### src/rtl/amiq_dvcon_blue_field_buffer.sv
// amiq_dvcon_blue_field_buffer
// DEPTH-entry first-word-fall-through FIFO carrying NUM_FIELDS x FIELD_W beats
// between the blue VIP driver and the DUT core, with a saturating count of
// producer stall cycles.
// Optional feature macro: AMIQ_DVCON_BLUE_FIELD_BUFFER_CSUM_EN adds a per-beat
// XOR checksum (out_csum) and a sticky checksum error flag (csum_err).
//
// Handshake: a transfer happens on a rising edge where valid and ready are both
// 1. in_ready depends only on level and in_valid never feeds back into it;
// out_valid depends only on level. A producer that is stalled holds in_fields
// stable. A full buffer refuses a push even when a pop happens in the same cycle.
module amiq_dvcon_blue_field_buffer #(
    parameter int NUM_FIELDS  = 3,
    parameter int FIELD_W     = 32,
    parameter int DEPTH       = 4,
    parameter int STALL_CNT_W = 16
) (
    input  logic                          clk,
    input  logic                          rst,
    input  logic                          in_valid,
    output logic                          in_ready,
    input  logic [NUM_FIELDS*FIELD_W-1:0] in_fields,
    output logic                          out_valid,
    input  logic                          out_ready,
    output logic [NUM_FIELDS*FIELD_W-1:0] out_fields,
    output logic [$clog2(DEPTH):0]        level,
    output logic [STALL_CNT_W-1:0]        stall_cnt
`ifdef AMIQ_DVCON_BLUE_FIELD_BUFFER_CSUM_EN
    ,
    input  logic                          in_csum_chk,
    output logic [FIELD_W-1:0]            out_csum,
    output logic                          csum_err
`endif
);

    localparam int PTR_W  = $clog2(DEPTH);
    localparam int LVL_W  = PTR_W + 1;
    localparam int DATA_W = NUM_FIELDS * FIELD_W;
    localparam logic [LVL_W-1:0] LVL_FULL = LVL_W'(DEPTH);

    logic [DATA_W-1:0] mem [DEPTH];
    logic [PTR_W-1:0]  wr_ptr;
    logic [PTR_W-1:0]  rd_ptr;
    logic              push;
    logic              pop;

    // Handshake decode; ready/valid come from level only.
    always_comb begin
        in_ready   = (level != LVL_FULL);
        out_valid  = (level != '0);
        push       = in_valid & in_ready;
        pop        = out_valid & out_ready;
        out_fields = out_valid ? mem[rd_ptr] : '0;
    end

    // Beat storage; writes are suppressed while reset is asserted.
    always_ff @(posedge clk) begin
        if (!rst && push) begin
            mem[wr_ptr] <= in_fields;
        end
    end

    // Pointers and occupancy; power-of-two DEPTH makes the pointer wrap natural.
    always_ff @(posedge clk) begin
        if (rst) begin
            wr_ptr <= '0;
            rd_ptr <= '0;
            level  <= '0;
        end else begin
            if (push) begin
                wr_ptr <= wr_ptr + PTR_W'(1);
            end
            if (pop) begin
                rd_ptr <= rd_ptr + PTR_W'(1);
            end
            if (push && !pop) begin
                level <= level + LVL_W'(1);
            end else if (pop && !push) begin
                level <= level - LVL_W'(1);
            end
        end
    end

    // Count cycles where the producer offers a beat the buffer cannot take; no wrap.
    always_ff @(posedge clk) begin
        if (rst) begin
            stall_cnt <= '0;
        end else if (in_valid && !in_ready && (stall_cnt != '1)) begin
            stall_cnt <= stall_cnt + STALL_CNT_W'(1);
        end
    end

`ifdef AMIQ_DVCON_BLUE_FIELD_BUFFER_CSUM_EN
    logic [FIELD_W-1:0] csum_mem [DEPTH];
    logic [FIELD_W-1:0] in_csum;

    // XOR of all incoming fields, computed at push time.
    always_comb begin
        in_csum = '0;
        for (int i = 0; i < NUM_FIELDS; i++) begin
            in_csum = in_csum ^ in_fields[i*FIELD_W +: FIELD_W];
        end
        out_csum = out_valid ? csum_mem[rd_ptr] : '0;
    end

    // Checksum storage travels alongside the beat at the same index.
    always_ff @(posedge clk) begin
        if (!rst && push) begin
            csum_mem[wr_ptr] <= in_csum;
        end
    end

    // Sticky error: any checked push with nonzero XOR sets it until reset.
    always_ff @(posedge clk) begin
        if (rst) begin
            csum_err <= 1'b0;
        end else if (push && in_csum_chk && (in_csum != '0)) begin
            csum_err <= 1'b1;
        end
    end
`endif

endmodule

### config.mk
export PLATFORM = asap7
export DESIGN_NAME = amiq_dvcon_blue_field_buffer
export DESIGN_NICKNAME = d
export VERILOG_FILES = /design/src/rtl/amiq_dvcon_blue_field_buffer.sv
export SDC_FILE = /design/constraint.sdc
export NUM_CORES = 1
export LEC_CHECK = 0
export CAP_MARGIN = 40
export CORE_AREA = 1 1 34.5 34.7
export CORNER = TC
export DETAILED_ROUTE_END_ITERATION = 10
export DIE_AREA = 0 0 35.5 35.7
export DONT_BUFFER_PORTS = 1
export GPL_TIMING_DRIVEN = 0
export PLACE_DENSITY_LB_ADDON = 0.15
export SYNTH_ARGS = -nofsm -noshare
export SYNTH_HDL_FRONTEND = slang
export SYNTH_SLANG_ARGS = --single-unit
### constraint.sdc
# times in ps, capacitances in fF
create_clock -name clk -period 380 [get_ports clk]
set_clock_uncertainty 20 [all_clocks]
set_input_delay 95 -clock clk [delete_from_list [all_inputs] [get_ports clk]]
set_output_delay 95 -clock clk [all_outputs]
set_load 3 [all_outputs]
==> run metrics, run 1 <==
final design area excluding fillers 311 sq um; remaining max-slew budget at the tightest pin 74.1%; die boundary height 35.7 um; count of input and output buffers 0; Leak 278 nW; Synth Cell Area 267 sq um; Routed Wire Length 8.09 mm; adder-cell area share of the yosys netlist 0%; average instance area after synthesis 0.126 sq um; post-route non-filler standard cell count 2709; worst hold-check slack 6.91 ps; grt total ovfl 0; commonest non-fill, non-tap cells in the layout 407 x DFFHQNx1_ASAP7_75t_R, 389 x AO21x1_ASAP7_75t_R, 387 x NOR2x1_ASAP7_75t_R; wire length the detailed router placed on M2 3.50 mm; class of the most critical setup path reg -> out; GRT Total Usage 7.45%; Core Area 0.00112 sq mm; antenna diode count 0; DRT iter0 DRCs 291; setup tns final -5869 ps; # DRC 0; Post-Synthesis Net Count 2223; share of the synthesized area in the top cell type 44.7%; worst-case setup margin in the final layout -69.8 ps; placer congestion estimate 0.542; share of the clock period used by the worst path after layout 118%; number of cells on the worst hold path 2; Fill cells 5127; largest voltage drop on the vdd net 3820 uV; final critical delay including setup and external delays 450 ps; area of the multi-input gates 126 sq um; data arrival at the endpoint of the critical path 335 ps; setup slack of the most critical reg-to-reg path 16 ps; clock tree from TritonCTS done; CP Data Required Time 265 ps; count of nets left with antenna violations after detail routing 0; pre-CTS setup slack -78.7 ps; path depth of the worst reg2reg path 10; largest net degree at the start of global routing 21; critical register-to-register path endpoint mem[0][95]$_DFFE_PP_; root buffer cell BUFx8_ASAP7_75t_R; RSZ-0062 raised after global routing true; total power of the final layout 4.97 mW; post-detailed-route wirelength per cell 2.99 um; post-synthesis simple-gate area fraction 21.0%; power per unit of standard cell area 16000 mW/mm^2; Critical Path End Type primary output; TritonCTS Sinks 409; post-detailed-route via-to-cell ratio 7.09; MaxCap Viol Count 0; 1st-pass router iterations 4; area taken by flip-flops and latches 119 sq um; later-pin clock latency in the skew report 104 ps; via count of the first global-routing pass 17700; kind of launch point of the worst setup path flip-flop; cell total after placement 2434; worst setup path end out_fields[93]; CTS clock-pin slew for the worst setup and hold paths 16 ps; post-synthesis cell count 2123; layout cell share with drive strength beyond 1 31.7%; io pins 217; std cell rows 124; clock buffer count from CTS 27; max-slew violation total from the final report 0; wire length of the first global-routing pass 11.4 mm; Via Count 19200; final core utilization 27.8%; Worst Path Max Fanout 10; count of final hold-check violations 0; width of the die 35.5 um; XOR/XNOR share of the synthesized area 0.677%; synth unique cells 29; Compound-Gate Fraction of Synth Area 25.5%; cell area after placement 276 sq um; maximum buffer depth of the clock tree 3; largest family of logic cells by synthesized area compound AO/OA/AOI/OAI gates; die area 0.00127 sq mm; HPWL Detailed 5.43 mm; M3 layer wire length in the routed design 3.78 mm; Hold Crit Class in -> reg; Fmax 2.22 GHz; final count of negative-setup-slack endpoints 96; detailed-routed wire length on M4 564 um; most common cell after layout, fill and taps aside DFFHQNx1_ASAP7_75t_R; Synth-to-Final Area Change 16.6%; sequential share of the synthesized area 44.7%; count of H-tree levels built during CTS 1; status complete, but fails checks; Yosys warning count 1; initial standard-cell utilization of the core 23.9%; startpoint of the most critical register-to-register path level[1]$_SDFFE_PP0P_; Worst Max-Slew Pin Slew 82.9 ps; top area cells in the synthesized netlist DFFHQNx1_ASAP7_75t_R 45%, AO21x1_ASAP7_75t_R 13%, NOR2x1_ASAP7_75t_R 13%; Post-layout nets 2481; cell type with the largest total area after synthesis DFFHQNx1_ASAP7_75t_R; violated checks setup timing; number of flip-flops and latches in the synthesized netlist 409
## repair_timing
| action | in CTS | in global routing |
|---|---|---|
| resized for setup | 194 | 16 |
| gates cloned | 6 | 3 |
| hold buffers | 207 | 3 |
| setup buffers | 12 | 1 |
| endpoints found under the setup margin | 97 | 325 |
| pin swaps | 21 | 8 |
| hold endpoints to repair | 391 | 5 |
## area by class of cell
class | count | area share (%)
Tap cell | 311 | 2.91
Buffer | 159 | 5.80
Clock inverter | 7 | 0.281
Inverter | 216 | 3.07
Sequential cell | 409 | 38.3
Timing Repair Buffer | 232 | 5.95
Multi-Input combinational cell | 1336 | 40.5
Clock buffer | 39 | 3.17
## cells in the mapped netlist
library cell,number
AND2x2_ASAP7_75t_R,8
AND2x4_ASAP7_75t_R,1
AND3x1_ASAP7_75t_R,13
AND3x2_ASAP7_75t_R,2
AND5x1_ASAP7_75t_R,1
AO21x1_ASAP7_75t_R,389
AO32x1_ASAP7_75t_R,1
AOI211x1_ASAP7_75t_R,1
AOI21x1_ASAP7_75t_R,2
BUFx2_ASAP7_75t_R,121
BUFx3_ASAP7_75t_R,41
DFFHQNx1_ASAP7_75t_R,409
INVx1_ASAP7_75t_R,216
NAND2x1_ASAP7_75t_R,196
NAND2x2_ASAP7_75t_R,1
NAND3x1_ASAP7_75t_R,1
NOR2x1_ASAP7_75t_R,387
NOR3x1_ASAP7_75t_R,4
OA211x2_ASAP7_75t_R,196
OA21x2_ASAP7_75t_R,99
OAI21x1_ASAP7_75t_R,5
OR2x2_ASAP7_75t_R,2
OR3x1_ASAP7_75t_R,6
OR3x2_ASAP7_75t_R,1
OR4x1_ASAP7_75t_R,3
OR5x1_ASAP7_75t_R,6
XNOR2x1_ASAP7_75t_R,3
XNOR2x2_ASAP7_75t_R,7
XOR2x2_ASAP7_75t_R,1
## layer usage
layer,global-route usage [%],part of all wire (%),vias to the layer above
M7,0,0,-
M6,0,0,0
M5,1.56,3.1,2
M4,1.99,7.0,198
M3,15.0,47,865
M2,17.6,43,10700
M1,-,-,7461
## worst max-delay path, cell delays in order, from the launching register on
cell and delay (ps):
DFFHQNx2_ASAP7_75t_R 57, BUFx6f_ASAP7_75t_R 23, INVx8_ASAP7_75t_R 16, BUFx12f_ASAP7_75t_R 23, BUFx6f_ASAP7_75t_R 23, OA211x2_ASAP7_75t_R 38, OA21x2_ASAP7_75t_R 33
## sequential cells by signal (all words and copies together) (netlist names), named ones only
signal,flops
level,3
mem,384
rd_ptr,2
stall_cnt,16
wr_ptr,2
## report_power, final
group          switching, mW  leakage, nW  internal (mW)
clock                  0.489         16.1          0.549
combinational          0.717          169          0.906
sequential             0.311         93.3           2.00
total                   1.52          278           3.46
## cell families (layout without fill, tap and decap cells)
logic type,Yosys count,after routing
compound gates,693,693
flops,409,409
xor+xnor,11,11
buf+inv,378,653
simple gates,632,632
## how the worst min path moves through the flow
stage / startpoint / to / slack [ps]
2_1_floorplan: rd_ptr[0]$_SDFFE_PP0P_ / flip-flop / 46
3_3_place_gp: rd_ptr[0]$_SDFFE_PP0P_ / rd_ptr[0]$_SDFFE_PP0P_ / 48
3_5_place_dp: rd_ptr[0]$_SDFFE_PP0P_ / rd_ptr[0]$_SDFFE_PP0P_ / 48
4_1_cts: in_fields[1] / mem[2][1]$_DFFE_PP_ / 0.4
5_1_grt: in_fields[6] / mem[3][6]$_DFFE_PP_ / 0.09
6_report: in_fields[6] / mem[3][6]$_DFFE_PP_ / 7
(Power assumes the default switching activity.)
==> run 2: changes to the inputs <==
--- a/config.mk
+++ b/config.mk
@@ -6,10 +6,10 @@
 export NUM_CORES = 1
 export LEC_CHECK = 0
 export CAP_MARGIN = 40
-export CORE_AREA = 1 1 34.5 34.7
+export CORE_AREA = 1 1 22.2 22.4
 export CORNER = TC
 export DETAILED_ROUTE_END_ITERATION = 10
-export DIE_AREA = 0 0 35.5 35.7
+export DIE_AREA = 0 0 23.2 23.4
 export DONT_BUFFER_PORTS = 1
 export GPL_TIMING_DRIVEN = 0
 export PLACE_DENSITY_LB_ADDON = 0.15
==> run 2 against run 1 <==
Net effect: the flow still finishes with violations (setup timing); utilization increased by 43 points; routed wire length decreased by 22%; cell area increased by 1.1%; count of clock-buffer cells in the layout increased by 43.
==> run metrics, run 2 (synthesis results as in run 1) <==
io pins 217; Critical Path End Type primary output; Hold Crit Class in -> reg; MaxCap Viol Count 0; Synth-to-Final Area Change 17.9%; TritonCTS Sinks 409; Post-layout nets 2587; share of the clock period used by the worst path after layout 116%; antenna diode count 0; Leak 284 nW; critical register-to-register path endpoint mem[1][79]$_DFFE_PP_; most common cell after layout, fill and taps aside DFFHQNx1_ASAP7_75t_R; clock buffer count from CTS 49; wire length of the first global-routing pass 9.44 mm; Via Count 19800; worst hold-check slack 9.26 ps; largest voltage drop on the vdd net 7510 uV; power per unit of standard cell area 16000 mW/mm^2; leading registers by flop count mem: 384 flops, stall_cnt: 16 flops, level: 3 flops; register containing the most flip-flops in the final layout mem; GRT Total Usage 13.5%; kind of launch point of the worst setup path flip-flop; Core Area 446 sq um; count of input and output buffers 0; count of nets left with antenna violations after detail routing 0; setup tns final -5426 ps; Worst Max-Slew Pin Slew 73.0 ps; Fmax 2.28 GHz; pre-CTS setup slack -43.0 ps; Routed Wire Length 6.28 mm; std cell rows 78; final count of negative-setup-slack endpoints 96; placer congestion estimate 0.562; maximum buffer depth of the clock tree 3; hold path startpoint out_ready; detailed-routed wire length on M4 739 um; status complete, but fails checks; later-pin clock latency in the skew report 106 ps; Worst Path Max Fanout 10; setup slack of the most critical reg-to-reg path 15 ps; destination of the worst hold path level[1]$_SDFFE_PP0P_; startpoint of the most critical register-to-register path level[1]$_SDFFE_PP0P_; largest net degree at the start of global routing 13; count of H-tree levels built during CTS 2; commonest non-fill, non-tap cells in the layout 407 x DFFHQNx1_ASAP7_75t_R, 389 x AO21x1_ASAP7_75t_R, 387 x NOR2x1_ASAP7_75t_R; cell total after placement 2279; data arrival at the endpoint of the critical path 324 ps; # DRC 0; max-slew violation total from the final report 0; wire length the detailed router placed on M2 2.31 mm; die boundary height 23.4 um; path depth of the worst reg2reg path 9; HPWL Detailed 4.13 mm; die area 543 sq um; initial standard-cell utilization of the core 59.9%; CTS clock-pin slew for the worst setup and hold paths 15 ps; via count of the first global-routing pass 18300; grt total ovfl 0; RSZ-0062 raised after global routing true; Largest register FFs 384; post-detailed-route wirelength per cell 2.34 um; class of the most critical setup path reg -> out; clock tree from TritonCTS done; violated checks setup timing; count of final hold-check violations 0; number of cells on the worst hold path 4; remaining max-slew budget at the tightest pin 77.2%; M3 layer wire length in the routed design 3.04 mm; final critical delay including setup and external delays 439 ps; layout cell share with drive strength beyond 1 35.0%; root buffer cell BUFx4_ASAP7_75t_R; DRT iter0 DRCs 342; CP Data Required Time 265 ps; worst-case setup margin in the final layout -59.4 ps; 1st-pass router iterations 4; width of the die 23.2 um; post-route non-filler standard cell count 2676; post-detailed-route via-to-cell ratio 7.41
## run 2: metal layers
layer  track usage, %  part of all wire (%)
M7                  0                     0
M6                  0                     0
M5               2.70                   2.9
M4               3.99                    12
M3               27.6                    48
M2               31.5                    37
## run 2: critical path, stage by stage (launching register included)
cell                  delay, ps
DFFHQNx1_ASAP7_75t_R         54
BUFx6f_ASAP7_75t_R           25
BUFx12f_ASAP7_75t_R          26
BUFx6f_ASAP7_75t_R           29
NAND2x1_ASAP7_75t_R          10
OA211x2_ASAP7_75t_R          36
OA21x2_ASAP7_75t_R           31
## run 2: worst max path at each step
stage	end	start	cells after the start
2_1_floorplan	out_fields[86]	level[2]$_SDFFE_PP0P_	5
6_report	out_fields[71]	flip-flop	6
5_1_grt	out_fields[94]	flip-flop	6
3_3_place_gp	out_fields[82]	flip-flop	5
3_5_place_dp	out_fields[82]	flip-flop	5
4_1_cts	out_fields[11]	flip-flop	6
## run 2: final cells by class
cell class | instances | area (sq um)
Fill cell | 2298 | 131
Multi-Input combinational cell | 1336 | 126
Sequential cell | 409 | 119
Timing Repair Buffer | 313 | 23.8
Buffer | 162 | 19.4
Clock buffer | 82 | 11.9
Inverter | 216 | 9.52
Tap cell | 156 | 4.55
Clock inverter | 2 | 0.146
## run 2: where the power goes
| group | leakage, nW | internal [mW] | switching, mW | total [mW] |
|---|---|---|---|---|
| logic | 175 | 0.990 | 0.719 | 1.71 |
| registers | 93.3 | 2.00 | 0.315 | 2.32 |
| clock network | 15.7 | 0.577 | 0.448 | 1.03 |
## run 2: stage by stage
step	power, mW	util, %	instance area [sq um]
3_5_place_dp	3.79	60.9	272
5_1_grt	5.20	70.6	315
3_3_place_gp	3.77	60.9	272
2_1_floorplan	3.63	-	267
4_1_cts	5.03	70.2	313
6_report	5.05	70.6	315
## run 2: what timing repair did
item,CTS,global route
resized for setup,199,15
gates cloned,3,2
setup endpoints to repair,97,101
hold buffers,294,1
pin swaps,36,16
endpoints found under the hold margin,390,2
setup buffers,11,2
